## src/rtl/fifo_tx_drain_pkg.sv

```systemverilog
// Shared definitions for the FIFO-draining serial transmitter (and a future
// matching receiver): state encoding, default sizing, small state helpers.
package fifo_tx_drain_pkg;

    localparam int DEF_DATA_W       = 8;
    localparam int DEF_CLKS_PER_BIT = 4;

    typedef enum logic [2:0] {
        ST_IDLE   = 3'd0,
        ST_POP    = 3'd1,
        ST_LOAD   = 3'd2,
        ST_START  = 3'd3,
        ST_DATA   = 3'd4,
        ST_PARITY = 3'd5,
        ST_STOP   = 3'd6
    } tx_state_t;

    // States that last whole bit periods and therefore run the baud counter.
    function automatic logic is_timed_state(input tx_state_t s);
        logic r;
        case (s)
            ST_START, ST_DATA, ST_PARITY, ST_STOP: r = 1'b1;
            default:                               r = 1'b0;
        endcase
        return r;
    endfunction

endpackage

```

## src/rtl/fifo_tx_drain_if.sv

```systemverilog
// FIFO read port plus serial-side status of the drain transmitter.
// master = FIFO/system side, slave = the drain block.
interface fifo_tx_drain_if
    import fifo_tx_drain_pkg::*;
    #(parameter int DATA_W = DEF_DATA_W);

    logic              en;
    logic              fifo_empty;
    logic [DATA_W-1:0] fifo_data;
    logic              fifo_rd;
    logic              tx;
    logic              busy;
    logic              frame_done;

    modport master (
        output en, fifo_empty, fifo_data,
        input  fifo_rd, tx, busy, frame_done
    );

    modport slave (
        input  en, fifo_empty, fifo_data,
        output fifo_rd, tx, busy, frame_done
    );

endinterface

```

## src/rtl/fifo_tx_baud_tick.sv

```systemverilog
// Bit-period counter: counts 0..CLKS_PER_BIT-1 and wraps, held at zero while
// cleared so every timed state starts its first bit from count 0.
module fifo_tx_baud_tick
    import fifo_tx_drain_pkg::*;
    #(
        parameter  int CLKS_PER_BIT = DEF_CLKS_PER_BIT,
        localparam int CNT_W        = $clog2(CLKS_PER_BIT)
    ) (
        input  logic             clk,
        input  logic             rst,
        input  logic             i_clear,
        output logic             o_bit_end,
        output logic [CNT_W-1:0] o_cnt
    );

    localparam logic [CNT_W-1:0] CNT_LAST = CNT_W'(CLKS_PER_BIT - 1);

    logic [CNT_W-1:0] r_cnt;

    // Advance the bit-period count; wrap at the last cycle of each bit.
    always_ff @(posedge clk) begin
        if (rst) begin
            r_cnt <= '0;
        end else if (i_clear) begin
            r_cnt <= '0;
        end else if (r_cnt == CNT_LAST) begin
            r_cnt <= '0;
        end else begin
            r_cnt <= r_cnt + CNT_W'(1);
        end
    end

    assign o_bit_end = (r_cnt == CNT_LAST);
    assign o_cnt     = r_cnt;

endmodule

```

## src/rtl/fifo_tx_drain.sv

```systemverilog
// Pops one word at a time from the byte FIFO and sends it as an async serial
// frame: start bit, DATA_W data bits LSB first, optional even parity, stop bit.
module fifo_tx_drain
    import fifo_tx_drain_pkg::*;
    #(
        parameter int DATA_W       = DEF_DATA_W,
        parameter int CLKS_PER_BIT = DEF_CLKS_PER_BIT,
        parameter int PARITY_EN    = 0
    ) (
        input  logic           clk,
        input  logic           rst,
        fifo_tx_drain_if.slave bus
    );

    localparam int               CNT_W       = $clog2(CLKS_PER_BIT);
    localparam int               BIT_W       = $clog2(DATA_W + 1);
    localparam logic [BIT_W-1:0] BIT_LAST    = BIT_W'(DATA_W - 1);
    // Count value one cycle before the end of a bit; lets frame_done be
    // registered yet still land on the final stop-bit cycle.
    localparam logic [CNT_W-1:0] CNT_PRE_END = CNT_W'(CLKS_PER_BIT - 2);
    localparam bit               PAR_ON      = (PARITY_EN != 32'sd0);

    tx_state_t         r_state;
    logic [DATA_W-1:0] r_shift;
    logic              r_parity;
    logic [BIT_W-1:0]  r_bit_cnt;
    logic              r_tx;
    logic              r_fifo_rd;
    logic              r_busy;
    logic              r_frame_done;

    logic              w_bit_end;
    logic              w_baud_clear;
    logic [CNT_W-1:0]  w_baud_cnt;
    logic [DATA_W-1:0] w_shift_next;

    // Even parity bit: XOR of all data bits.
    function automatic logic even_parity(input logic [DATA_W-1:0] d);
        return ^d;
    endfunction

    assign w_baud_clear = !is_timed_state(r_state);
    assign w_shift_next = r_shift >> 1;

    fifo_tx_baud_tick #(
        .CLKS_PER_BIT (CLKS_PER_BIT)
    ) u_baud (
        .clk       (clk),
        .rst       (rst),
        .i_clear   (w_baud_clear),
        .o_bit_end (w_bit_end),
        .o_cnt     (w_baud_cnt)
    );

    // Frame FSM; outputs are registered with the value of the state being entered.
    always_ff @(posedge clk) begin
        if (rst) begin
            r_state      <= ST_IDLE;
            r_shift      <= '0;
            r_parity     <= 1'b0;
            r_bit_cnt    <= '0;
            r_tx         <= 1'b1;
            r_fifo_rd    <= 1'b0;
            r_busy       <= 1'b0;
            r_frame_done <= 1'b0;
        end else begin
            case (r_state)
                ST_IDLE: begin
                    r_tx         <= 1'b1;
                    r_frame_done <= 1'b0;
                    if (bus.en && !bus.fifo_empty) begin
                        r_state   <= ST_POP;
                        r_fifo_rd <= 1'b1;
                        r_busy    <= 1'b1;
                    end else begin
                        r_state   <= ST_IDLE;
                        r_fifo_rd <= 1'b0;
                        r_busy    <= 1'b0;
                    end
                end
                ST_POP: begin
                    r_state   <= ST_LOAD;
                    r_fifo_rd <= 1'b0;
                end
                ST_LOAD: begin
                    // FIFO data is valid here: it was registered on the pop edge.
                    r_shift   <= bus.fifo_data;
                    r_parity  <= even_parity(bus.fifo_data);
                    r_bit_cnt <= '0;
                    r_state   <= ST_START;
                    r_tx      <= 1'b0;
                end
                ST_START: begin
                    if (w_bit_end) begin
                        r_state <= ST_DATA;
                        r_tx    <= r_shift[0];
                    end else begin
                        r_state <= ST_START;
                    end
                end
                ST_DATA: begin
                    if (w_bit_end) begin
                        r_shift <= w_shift_next;
                        if (r_bit_cnt == BIT_LAST) begin
                            r_bit_cnt <= '0;
                            if (PAR_ON) begin
                                r_state <= ST_PARITY;
                                r_tx    <= r_parity;
                            end else begin
                                r_state <= ST_STOP;
                                r_tx    <= 1'b1;
                            end
                        end else begin
                            r_bit_cnt <= r_bit_cnt + BIT_W'(1);
                            r_tx      <= w_shift_next[0];
                        end
                    end else begin
                        r_state <= ST_DATA;
                    end
                end
                ST_PARITY: begin
                    if (w_bit_end) begin
                        r_state <= ST_STOP;
                        r_tx    <= 1'b1;
                    end else begin
                        r_state <= ST_PARITY;
                    end
                end
                ST_STOP: begin
                    if (w_bit_end) begin
                        r_state      <= ST_IDLE;
                        r_busy       <= 1'b0;
                        r_frame_done <= 1'b0;
                    end else begin
                        r_frame_done <= (w_baud_cnt == CNT_PRE_END);
                    end
                end
                default: begin
                    r_state      <= ST_IDLE;
                    r_tx         <= 1'b1;
                    r_fifo_rd    <= 1'b0;
                    r_busy       <= 1'b0;
                    r_frame_done <= 1'b0;
                end
            endcase
        end
    end

    assign bus.fifo_rd    = r_fifo_rd;
    assign bus.tx         = r_tx;
    assign bus.busy       = r_busy;
    assign bus.frame_done = r_frame_done;

endmodule

```

## src/flat_wrapper.sv

```systemverilog
// flat-port wrapper written by rule: the top's interface ports become plain ports
module fifo_tx_drain_flat import fifo_tx_drain_pkg::*;
#(
        parameter int DATA_W       = DEF_DATA_W,
        parameter int CLKS_PER_BIT = DEF_CLKS_PER_BIT,
        parameter int PARITY_EN    = 0
    )
  (clk, rst, bus_en, bus_fifo_empty, bus_fifo_data, bus_fifo_rd, bus_tx, bus_busy, bus_frame_done);
  fifo_tx_drain_if #(.DATA_W(DATA_W)) bus_i ();
  input  logic clk;
  input  logic rst;
  input wire logic [$bits(bus_i.en)-1:0] bus_en;
  input wire logic [$bits(bus_i.fifo_empty)-1:0] bus_fifo_empty;
  input wire logic [$bits(bus_i.fifo_data)-1:0] bus_fifo_data;
  output wire logic [$bits(bus_i.fifo_rd)-1:0] bus_fifo_rd;
  output wire logic [$bits(bus_i.tx)-1:0] bus_tx;
  output wire logic [$bits(bus_i.busy)-1:0] bus_busy;
  output wire logic [$bits(bus_i.frame_done)-1:0] bus_frame_done;
  assign bus_i.en = bus_en;
  assign bus_i.fifo_empty = bus_fifo_empty;
  assign bus_i.fifo_data = bus_fifo_data;
  assign bus_fifo_rd = bus_i.fifo_rd;
  assign bus_tx = bus_i.tx;
  assign bus_busy = bus_i.busy;
  assign bus_frame_done = bus_i.frame_done;
  fifo_tx_drain #(.DATA_W(DATA_W), .CLKS_PER_BIT(CLKS_PER_BIT), .PARITY_EN(PARITY_EN)) u_core (.clk(clk), .rst(rst), .bus(bus_i));
endmodule
```

## config.mk

```make
export PLATFORM = asap7
export DESIGN_NAME = fifo_tx_drain_flat
export DESIGN_NICKNAME = d
export VERILOG_FILES = /design/src/rtl/fifo_tx_drain_pkg.sv /design/src/rtl/fifo_tx_drain_if.sv /design/src/rtl/fifo_tx_baud_tick.sv /design/src/rtl/fifo_tx_drain.sv /design/src/flat_wrapper.sv
export SDC_FILE = /design/constraint.sdc
export NUM_CORES = 1
export LEC_CHECK = 0
export BUFFER_PORTS_ARGS = -buffer_cell BUFx2_ASAP7_75t_R
export CAP_MARGIN = 40
export CORE_ASPECT_RATIO = 0.75
export CORE_MARGIN = 2.5
export CORE_UTILIZATION = 56
export CORNER = WC
export CTS_CLUSTER_DIAMETER = 20
export DETAILED_ROUTE_END_ITERATION = 8
export PLACE_DENSITY = 0.87
export SLEW_MARGIN = 10
export SYNTH_ARGS = -nofsm -noshare
export SYNTH_HDL_FRONTEND = slang
export SYNTH_SLANG_ARGS = --single-unit
export TNS_END_PERCENT = 30
```

## constraint.sdc

```tcl
# times in ps, capacitances in fF
create_clock -name clk -period 400 [get_ports clk]
set_input_delay 60 -clock clk [delete_from_list [all_inputs] [get_ports clk]]
set_output_delay 60 -clock clk [all_outputs]
set_load 5 [all_outputs]
```

# == After elaboration in Yosys (flattened, before gate mapping) ==
# Cells that the tools add are included.
# classes
n_addsub,2
n_eq_ne,14
muxes,24
bitwise_logic,3
reduce_logical,13
# op_table
operator,n
$pmux W3 S7,1
$pmux W8 S2,1
$mux W3,4
$reduce_or A5 Y1,2
$eq A3 B3 Y1 const B,3
$mux W1,9
$mux W4,2
$mux W8,1
$ne A2 B2 Y1 const B,4
$pmux W4 S2,1
$eq A3 B2 Y1 const B,2
$reduce_and A2 Y1,3
$pmux W1 S5,1
$add A4 B1 Y4 const B,1
$eq A2 B2 Y1 const B,2
$eq A4 B3 Y1 const B,1
$pmux W1 S2,2
$reduce_and A4 Y1,1
$reduce_or A4 Y1,1
$eq A3 B1 Y1 const B,1
$logic_not A3 Y1,1
$ne A3 B2 Y1 const B,1
$not A1 Y1,3
$pmux W1 S3,1
other kinds (7),7
# totals
register_bits,21
input_bits,12
output_inout_bits,4
wordCells,64

# == Logic depth before layout (Yosys ltp) ==
# Gate-level depths: netlist of the first run.
# logic_depth
word_depth,5
ltp_mapped,6
mapped_depth_nobuf,4

# == Hierarchy ==
# Synthesis of the first run repeated with hierarchy kept, for this count alone.
# unflattened
cells_unflattened,142
area_unflattened_um2,18.429
# modules_own_cells
mod,n_inst,cells_each,area_per_inst_um2,seq_area_each_um2
fifo_tx_drain,1,133,17.175,5.540
fifo_tx_baud_tick,1,9,1.254,0.583

# == Worst setup path after synthesis of the first run ==
# No wires, ideal clock.
# synth_path
kind,register to register
from,register u_core.r_state[1]
to,register u_core.r_shift[1]
setup_time_ps,29.8
arrival_ps,305.9
required_ps,370.2
setup_slack_ps,64.2
path_stages_with_launch,6
path_buffers,1
synth_period_minus_slack_ps,335.8
path_cell_list,DFFHQNx1 -> INVx1 -> AND3x1 -> BUFx2 -> OR4x1 -> OAI21x1
# synth_between
elab_chain_cells,3
word_cells_on_any_way,6
classes_between,eq/ne: 3; mux: 1; reduce/logical: 2
# synth_lines
element,line,rtl
"start, declared",fifo_tx_drain.sv:23,tx_state_t r_state;
"start signal, assigned",fifo_tx_drain.sv:58,r_state <= ST_IDLE;
"start signal, assigned",fifo_tx_drain.sv:72,r_state <= ST_POP;
"start signal, assigned",fifo_tx_drain.sv:76,r_state <= ST_IDLE;
$eq A3 B3 Y1 / $eq A3 B2 Y1 (equally long branches),fifo_tx_drain.sv:67,case (r_state)
$ne A2 B2 Y1 (no source line) / $reduce_bool A2 Y1 (equally long branches),n/a,
$reduce_and A2 Y1 (no source line),n/a,
"end signal, assigned",fifo_tx_drain.sv:87,r_shift <= bus.fifo_data;
"end signal, assigned",fifo_tx_drain.sv:103,r_shift <= w_shift_next;
"end, declared",fifo_tx_drain.sv:24,logic [DATA_W-1:0] r_shift;
# Several ways; a longest one is shown, not always the timed one.
# A chain may end at the register's enable or synchronous reset.

# == Worst setup path in the final report of the first run ==
# layout_path
from,register u_core.u_baud.r_cnt[0] (netlist: u_core.u_baud.o_cnt[0])
to,register u_core.r_shift[4]
# layout_between
elab_chain_cells,3
# layout_lines
element,line,rtl
"start, declared",fifo_tx_baud_tick.sv:18,logic [CNT_W-1:0] r_cnt;
"start signal, assigned",fifo_tx_baud_tick.sv:29,r_cnt <= r_cnt + CNT_W'(1);
$eq A2 B2 Y1,fifo_tx_baud_tick.sv:33,assign o_bit_end = (r_cnt == CNT_LAST);
$ne A2 B2 Y1 (no source line),n/a,
$reduce_and A2 Y1 (no source line),n/a,
# Every way passes these cells.

==> results of run 1 <==
metrics by stage:
stage / cell area [um^2] / power [uW] / util
final: 19.97 / 120.9 / 0.6716
after global routing: 19.97 / 124.3 / 0.6716
after CTS: 19.92 / 120.7 / 0.6696
after detailed placement: 19.62 / 99.93 / 0.6598
after global placement: 19.62 / 99.04 / 0.6598
after floorplan: 18.02 / 95.97 / -
worst max-delay path by stage:
| stage | start | to | slack [ps] | cells past startpoint |
|---|---|---|---|---|
| after floorplan | u_core.r_state[1] | u_core.r_shift[1] | 64 | 5 |
| after global placement | u_core.u_baud.o_cnt[0] | u_core.r_shift[1] | 33 | 4 |
| after detailed placement | u_core.u_baud.o_cnt[0] | u_core.r_shift[0] | 24 | 4 |
| after CTS | u_core.u_baud.o_cnt[0] | u_core.r_shift[1] | 16 | 4 |
| after global routing | u_core.u_baud.o_cnt[0] | u_core.r_shift[2] | 18 | 4 |
| final | u_core.u_baud.o_cnt[0] | u_core.r_shift[4] | 33 | 4 |
routing by layer:
metal / global-route usage / part of all wire / vias to the layer above
M1: - / - / 527
M2: 0.07981 / 0.39 / 653
M3: 0.06911 / 0.49 / 63
M4: 0.01484 / 0.083 / 17
M5: 0.006781 / 0.033 / 0
M6: 0 / 0 / 0
M7: 0 / 0 / -
sequential cells by signal, indices dropped and copies added, names as in the netlist:
register / flops
u_core.bus.fifo_rd: 1
u_core.bus.busy: 1
u_core.u_baud.o_cnt: 2
u_core.bus.tx: 1
u_core.r_shift: 8
u_core.r_bit_cnt: 4
u_core.r_state: 3
u_core.bus.frame_done: 1
cell type report:
cell class                      count  area share
Timing Repair Buffer               23     0.08613
Inverter                           13     0.02993
Multi-Input combinational cell     92      0.5131
Clock buffer                        4     0.01460
Sequential cell                    21      0.3066
Tap cell                           34     0.04964
worst register-to-register path: stages, from the launching register on:
cell and delay [ps]:
DFFHQNx1 117, NOR2x1 60, AND3x2 90, NOR2x2 53, AOI211x1 28
report_power, final:
| part | switching (uW) | leakage, uW | total, uW | internal (uW) |
|---|---|---|---|---|
| combinational | 20.7 | 0.177 | 36.3 | 15.4 |
| clock | 14.9 | 0.00377 | 22.8 | 7.94 |
| sequential | 4.45 | 0.0553 | 61.8 | 57.3 |
| total | 40.0 | 0.236 | 121 | 80.7 |
Yosys cell counts, drive strengths merged:
library cell	number
NAND2	4
NOR2	5
AND3	9
AND2	2
AOI211	9
XNOR2	2
XOR2	1
OR4	4
AOI21	6
BUF	10
OR2	1
OAI21	7
DFFHQN	21
NOR3	1
INV	13
OR3	18
OAI22	1
OR5	4
OA21	6
OA211	10
AO21	2
cell families (layout without fill, tap and decap cells):
| group | Yosys count | in the layout | synth area share |
|---|---|---|---|
| xor+xnor | 3 | 3 | 0.02670 |
| buf+inv | 23 | 40 | 0.09466 |
| simple gates | 48 | 48 | 0.2508 |
| flops | 21 | 21 | 0.3398 |
| compound gates | 41 | 41 | 0.2880 |
==> results by group, run 1 <==
Timing
  – Fmax: between 2 and 3 GHz
  – RSZ-0062 raised after global routing: no
  – Fin crit share: 0.9181
  – Pins Over Slew Limit: 0
  – Final min period: about 370 ps
  – Slew HR: 0.6767
  – Setup Viol. Count Final: 0
  – Final Skew: approximately 7 ps
  – Hold WS: 18.62 ps
  – Fin. Hold Viols: 0
  – Final worst setup slack: 32.76 ps
  – Setup TNS: 0 ps
  – Worst slew pin tran: between 100 and 150 ps

Route
  – Final wirelength: about 340 um
  – Final ANT Viol Nets: 0
  – DR pass1 iterations: 2
  – DRC: 0
  – WL M4: between 20 and 30 um
  – Vias: between 1000 and 1500
  – Routed wire length per instance: 1.802 um
  – Vias per cell: ~6.7
  – WL M3: approximately 170 um
  – Drt initial violations: 22
  – Wl on M2: roughly 130 um

Setup path
  – CP Capture Type: flop
  – Reg-to-reg endpoint: u_core.r_shift[4]
  – Kind of cell adding the most delay to the critical path: simple AND/OR/NAND/NOR gates
  – Slowest stage delay, CP: 117 ps
  – Reg-to-reg slack, setup: roughly 33 ps
  – Buffers & Inverters on Critical Path: 0
  – Crit-path cells: NOR2x1, AND3x2, NOR2x2, AOI211x1
  – Worst R2R Start: u_core.u_baud.o_cnt[0]
  – Setup crit start kind: flop
  – Worst path slowest cell: DFFHQNx1
  – CP Max Fanout: 13
  – Crit path required time: about 450 ps
  – Crit path arrival time: 416 ps
  – WS Path Type: flop to flop
  – Reg2Reg Depth: 4

Floorplan
  – Initial Util: 0.6059
  – IO Count: 16
  – Die area: between 100 and 150 um^2
  – Rows: 17
  – Die H: about 9.9 um
  – Total core area: 29.74 um^2
  – Die W: 11.55 um

Final layout
  – Net count, final: 166
  – Fill count: approximately 150
  – Footprint of the multi-input gates: around 10 um^2
  – Layout cell share with drive strength beyond 1: 0.3529
  – Syn-to-layout area delta: 10.84%
  – Commonest non-fill, non-tap cell in the layout: BUFx2
  – Antenna Cells: 0
  – Post-Layout Cell Count: roughly 190
  – Reg area: around 6 um^2
  – Commonest non-fill, non-tap cells in the layout: 24 x BUFx2, 21 x DFFHQNx1, 18 x OR3x1

Global route
  – Largest net degree at the start of global routing: 18
  – GR Util All Layers: 0.03533
  – First-pass GRT wire length: 547 um
  – Global route overflow: 0
  – Vias in the first global route: around 1200

Yosys
  – Top-area cell type share of the netlist area: 0.3398
  – Syn nets: 148
  – Ys Warns: 1
  – Mapped Avg Cell Area: about 0.13 um^2
  – Largest cells by area after synthesis: DFFHQNx1 34%, AOI211x1 8.7%, OR3x1 8.7%
  – Synthesized area: 18.02 um^2
  – Netlist cell types: 27
  – Seq/Total Area, Yosys: 0.3398
  – #FFs+latches synth: 21
  – Synthesized instance count: approximately 140
  – Leading area contributor after synthesis: DFFHQNx1

Clocking
  – Clock Latency Late Sink: around 71 ps
  – Clock-pin slew on the worst setup and hold paths: between 50 and 60 ps
  – Post-CTS Setup Repair Bufs: 0
  – H-tree Lvls: 1
  – Clk buf depth: 2
  – CTS Buf Count: 3
  – CTS root buf: BUFx2
  – Post-CTS resize count: 0
  – # hold bufs at CTS: 0
  – Clock tree sinks: 21
  – CTS tree: done

Hold path
  – HP Start: bus_fifo_data[7]
  – Hold Crit Class: input pin to flop
  – Hold path endpoint: u_core.r_shift[7]
  – Hold path depth: 3

Pwr
  – Max VDD drop: approximately 1600 uV
  – Pleak: approximately 0.24 uW
  – Pwr dens: between 6000 and 7000 nW/um^2

Placed design
  – Cell count after placement: 183
  – Dpl hpwl: 265.5 um
  – PortBufs: 15
  – Gpl congestion: just over 0.5
  – Dpl ws: roughly 24 ps

Job
  – Max-Cap Viols: 0

Run status
  – Outcome: finished clean
No activity file was read; power rests on OpenSTA's default activity.
==> run 2: changes to the inputs <==
Settings changed: CTS_CLUSTER_DIAMETER 20 to 25, PLACE_DENSITY 0.87 to 0.78.
==> results by group, run 2 (synthesis gave the netlist of run 1 again) <==
Run status
  – Outcome: finished clean

Route
  – Drt initial violations: 33 (+50%)
  – DR pass1 iterations: 3 (+1)
  – Vias: 1304 (+3.5%)
  – Routed wire length per instance: 1.817 um (+0.84%)
  – Final ANT Viol Nets: 0 (unchanged)
  – Final wirelength: 338 um (+0.30%)
  – Vias per cell: 7.011 (+4.0%)
  – DRC: 0 (unchanged)

Setup path
  – Worst path slowest cell: DFFHQNx1
  – Setup crit start kind: flop
  – Buffers & Inverters on Critical Path: 0 (unchanged)
  – Kind of cell adding the most delay to the critical path: simple AND/OR/NAND/NOR gates
  – Crit path arrival time: 424 ps (+8 ps)
  – Crit-path cells: NOR2x1, AND3x2, NOR2x2, AOI211x1
  – Slowest stage delay, CP: 117 ps (about the same)
  – WS Path Type: flop to flop
  – Crit path required time: 448 ps (about the same)
  – CP Capture Type: flop
  – CP Max Fanout: 13 (unchanged)

Clocking
  – CTS root buf: BUFx2
  – Clock tree sinks: 21 (unchanged)
  – Post-CTS resize count: 0 (unchanged)
  – H-tree Lvls: 1 (unchanged)
  – CTS tree: done
  – CTS Buf Count: 3 (unchanged)
  – Clock-pin slew on the worst setup and hold paths: 58 ps (+4 ps)
  – Clk buf depth: 2 (unchanged)
  – Clock Latency Late Sink: 71 ps (about the same)
  – # hold bufs at CTS: 0 (unchanged)
  – Post-CTS Setup Repair Bufs: 0 (unchanged)

Placed design
  – Dpl hpwl: 266.2 um (+0.26%)
  – Gpl congestion: 0.4994 (-2.7%)
  – Placed Instance Area: 19.60 um^2 (-0.15%)
  – PortBufs: 15 (unchanged)

Hold path
  – Hold Crit Class: input pin to flop

Final layout
  – Largest register FFs: 8 (unchanged)
  – Commonest non-fill, non-tap cell in the layout: BUFx2
  – Largest Register: u_core.r_shift
  – Fin util: 0.6750 (+0.003431)
  – Net count, final: 165 (-0.60%)
  – Layout cell share with drive strength beyond 1: 0.3487 (-0.004257)
  – Antenna Cells: 0 (unchanged)
  – Final instance area: 20.08 um^2 (+0.51%)
  – Syn-to-layout area delta: 11.41%
  – Largest registers: u_core.r_shift x8, u_core.r_bit_cnt x4, u_core.r_state x3
  – Commonest non-fill, non-tap cells in the layout: 23 x BUFx2, 21 x DFFHQNx1, 18 x OR3x1

Timing
  – Hold WS: 16.04 ps (-2.584 ps)
  – Setup Viol. Count Final: 0 (unchanged)
  – Slew HR: 0.6526 (-0.02411)
  – Pins Over Slew Limit: 0 (unchanged)
  – Fin. Hold Viols: 0 (unchanged)
  – Final Skew: 7.197 ps (+0.02480 ps)
  – RSZ-0062 raised after global routing: no
  – Setup TNS: 0 ps (unchanged)
  – Fmax: 2.660 GHz (-2.3%)
  – Fin crit share: 0.9399 (+0.02179)
  – Final min period: 376.0 ps (+8.716 ps)
  – Worst slew pin tran: 111.2 ps (+7.714 ps)

Pwr
  – Pleak: 0.2398 uW (+1.4%)
  – Max VDD drop: 1758 uV (+7.8%)
  – Pwr dens: 6364 nW/um^2 (+5.1%)

Floorplan
  – Initial Util: 0.6059 (unchanged)
  – Die W: 11.55 um (unchanged)
  – Die H: 9.913 um (unchanged)
  – IO Count: 16 (unchanged)
  – Rows: 17 (unchanged)
  – Die area: 114.5 um^2 (unchanged)
  – Total core area: 29.74 um^2 (unchanged)

Global route
  – Vias in the first global route: 1234 (+3.1%)
  – GR Util All Layers: 0.03741 (+0.002087)
  – First-pass GRT wire length: 582 um (+6.4%)
  – Global route overflow: 0 (unchanged)
  – Largest net degree at the start of global routing: 16 (-2)

Job
  – Max-Cap Viols: 0 (unchanged)
-- run 2: cell types whose count changed in the layout (fill, tap and decap cells not counted) --
cell | before | now
BUFx2 | 24 | 23
BUFx10 | 0 | 1
BUFx6f | 0 | 1
BUFx3 | 3 | 1
-- run 2: tightest hold or removal path: stages --
cell	delay, ps
BUFx2	24
NAND2x1	18
AOI21x1	15
-- run 2: report_power, final --
group          internal, uW  total, uW  leakage, uW  switching (uW)
combinational          15.8       36.8        0.177            20.8
clock                  14.3       29.5      0.00707            15.2
sequential             57.3       61.5       0.0553            4.16
-- run 2: metal layers --
layer	global-route usage	share of wire	wire length [um]	vias to the layer above
M7	0	0	0	-
M3	0.06805	0.45	152	73
M2	0.08804	0.39	132	693
M4	0.01518	0.10	34	13
M1	-	-	-	525
M5	0.01035	0.053	18	0
M6	0	0	0	0
-- run 2: stage by stage --
step	worst slack, ps	instances	total power, uW
after global routing	9.524	186	131.7
after floorplan	64.24	136	95.97
after detailed placement	21.52	182	100.0
after global placement	34.01	182	99.50
after CTS	8.944	186	127.8
final	24.05	186	127.8
-- run 2: final cells by class --
cell class / instances / area [um^2]
flip-flops and latches: 21 / 6.124
multi-input cells: 92 / 10.25
well taps: 34 / 0.9914
inverters: 13 / 0.5978
clock buffers: 4 / 0.4228
repair buffers: 22 / 1.691
fillers: 160 / 9.667
-- run 2: worst paths after layout --
check | from | endpoint | slack (ps) | cells after the start
worst min register to register | u_core.r_shift[6] | u_core.r_shift[6] | 84 | 1
worst max-delay path | u_core.u_baud.o_cnt[0] | u_core.r_shift[2] | 24 | 4
worst max register to register | u_core.u_baud.o_cnt[0] | u_core.r_shift[2] | 24 | 4
worst min-delay path | bus_fifo_data[7] | u_core.r_shift[7] | 16 | 3
==> run 3: changes to the inputs <==
Settings changed: CTS_BUF_LIST from default to BUFx2_ASAP7_75t_R, SKIP_CTS_REPAIR_TIMING from default to 1.
==> results by group, run 3 (synthesis gave the netlist of run 1 again) <==
Run status
  – Outcome: finished clean

Clocking
  – Clk buf depth: 2 (unchanged)
  – H-tree Lvls: 1 (unchanged)
  – CTS root buf: BUFx2
  – Clock-pin slew on the worst setup and hold paths: 58 ps (about the same)
  – CTS Buf Count: 3 (unchanged)
  – CTS tree: done
  – Clock tree sinks: 21 (unchanged)
  – Clock Latency Late Sink: 71 ps (about the same)

Timing
  – Fmax: 2.658 GHz (about the same)
  – RSZ-0062 raised after global routing: no
  – Worst slew pin tran: 110.0 ps (-1.198 ps)
  – Hold WS: 16.24 ps (+0.1964 ps)
  – Setup Viol. Count Final: 0 (unchanged)
  – Pins Over Slew Limit: 0 (unchanged)
  – Final Skew: 7.249 ps (+0.05265 ps)
  – Final min period: 376.2 ps (+0.2708 ps)
  – Fin. Hold Viols: 0 (unchanged)
  – Setup TNS: 0 ps (unchanged)
  – Fin crit share: 0.9406 (about the same)
  – Slew HR: 0.6563 (+0.003743)

Route
  – Final wirelength: 337 um (-0.30%)
  – Vias: 1300 (-0.31%)
  – DR pass1 iterations: 3 (unchanged)
  – Routed wire length per instance: 1.812 um (-0.30%)
  – Vias per cell: 6.989 (-0.31%)
  – Drt initial violations: 32 (-3.0%)
  – Final ANT Viol Nets: 0 (unchanged)
  – DRC: 0 (unchanged)

Final layout
  – Net count, final: 165 (unchanged)
  – Largest register FFs: 8 (unchanged)
  – Final instance area: 19.93 um^2 (-0.73%)
  – Fill count: 160 (unchanged)
  – Commonest non-fill, non-tap cells in the layout: 23 x BUFx2, 21 x DFFHQNx1, 18 x OR3x1
  – Largest Register: u_core.r_shift
  – Layout cell share with drive strength beyond 1: 0.3487 (unchanged)
  – Largest registers: u_core.r_shift x8, u_core.r_bit_cnt x4, u_core.r_state x3
  – Fin util: 0.6701 (-0.004902)
  – Commonest non-fill, non-tap cell in the layout: BUFx2
  – Antenna Cells: 0 (unchanged)
  – Syn-to-layout area delta: 10.60%

Setup path
  – CP Capture Type: flop
  – Crit path required time: 448 ps (about the same)
  – WS Path Type: flop to flop
  – Setup crit start kind: flop
  – CP Max Fanout: 13 (unchanged)
  – Reg-to-reg slack, setup: 24 ps (about the same)
  – Crit path arrival time: 424 ps (about the same)
  – Reg2Reg Depth: 4 (unchanged)

Placed design
  – Gpl congestion: 0.4994 (unchanged)
  – Placed Instance Area: 19.60 um^2 (unchanged)
  – PortBufs: 15 (unchanged)
  – Dpl hpwl: 266.2 um (unchanged)

Floorplan
  – Die W: 11.55 um (unchanged)
  – Initial Util: 0.6059 (unchanged)
  – Die H: 9.913 um (unchanged)
  – Total core area: 29.74 um^2 (unchanged)
  – Die area: 114.5 um^2 (unchanged)
  – Rows: 17 (unchanged)
  – IO Count: 16 (unchanged)

Pwr
  – Pleak: 0.2362 uW (-1.5%)
  – Pwr dens: 6023 nW/um^2 (-5.4%)
  – Max VDD drop: 1575 uV (-10%)
  – Design Power: 120.0 uW (-6.0%)

Global route
  – Global route overflow: 0 (unchanged)
  – GR Util All Layers: 0.03742 (about the same)
  – Vias in the first global route: 1234 (unchanged)
  – First-pass GRT wire length: 584 um (+0.34%)
  – Largest net degree at the start of global routing: 16 (unchanged)

Hold path
  – Hold Crit Class: input pin to flop
  – Hold path depth: 3 (unchanged)

Job
  – Max-Cap Viols: 0 (unchanged)
## run 3: routing by layer
metal	vias to the layer above	global-route usage	share of wire	routed length (um)
M7	-	0	0	0
M6	0	0	0	0
M5	0	0.01035	0.053	18
M4	15	0.01518	0.095	32
M3	67	0.06752	0.45	153
M2	693	0.08866	0.39	133
M1	525	-	-	-
## run 3: critical path: stages, from the launching register on
cell      delay (ps)
DFFHQNx1         117
NOR2x1            59
AND3x2            90
NOR2x2            53
AOI211x1          28
## run 3: metrics by stage
step           setup slack (ps)  instances
6_report                  23.78        186
5_1_grt                   10.28        186
4_1_cts                   8.622        186
3_5_place_dp              21.52        182
3_3_place_gp              34.01        182
2_1_floorplan             64.24        136
## run 3: final cells by class
type                       instances  area, um^2  area share
tap                               34      0.9914     0.04974
inverter                          13      0.5978     0.02999
clock inverter                     1     0.05832    0.002926
timing repair buffer              22       1.691     0.08486
sequential                        21       6.124      0.3072
clock buffer                       3      0.2187     0.01097
multi-input combinational         92       10.25      0.5143
## run 3: report_power, final
part           switching (uW)  leakage, uW  total, uW  internal [uW]
sequential               4.17       0.0553       61.5           57.3
clock                    15.1      0.00354       21.7           6.61
combinational            20.8        0.177       36.8           15.8
total                    40.1        0.236        120           79.7
## run 3: path summary, 6_finish.rpt
kind                          start                end
max          u_core.u_baud.o_cnt[0]  u_core.r_shift[2]
min                bus_fifo_data[7]  u_core.r_shift[7]
max reg2reg  u_core.u_baud.o_cnt[0]  u_core.r_shift[2]
min reg2reg       u_core.r_shift[6]  u_core.r_shift[6]
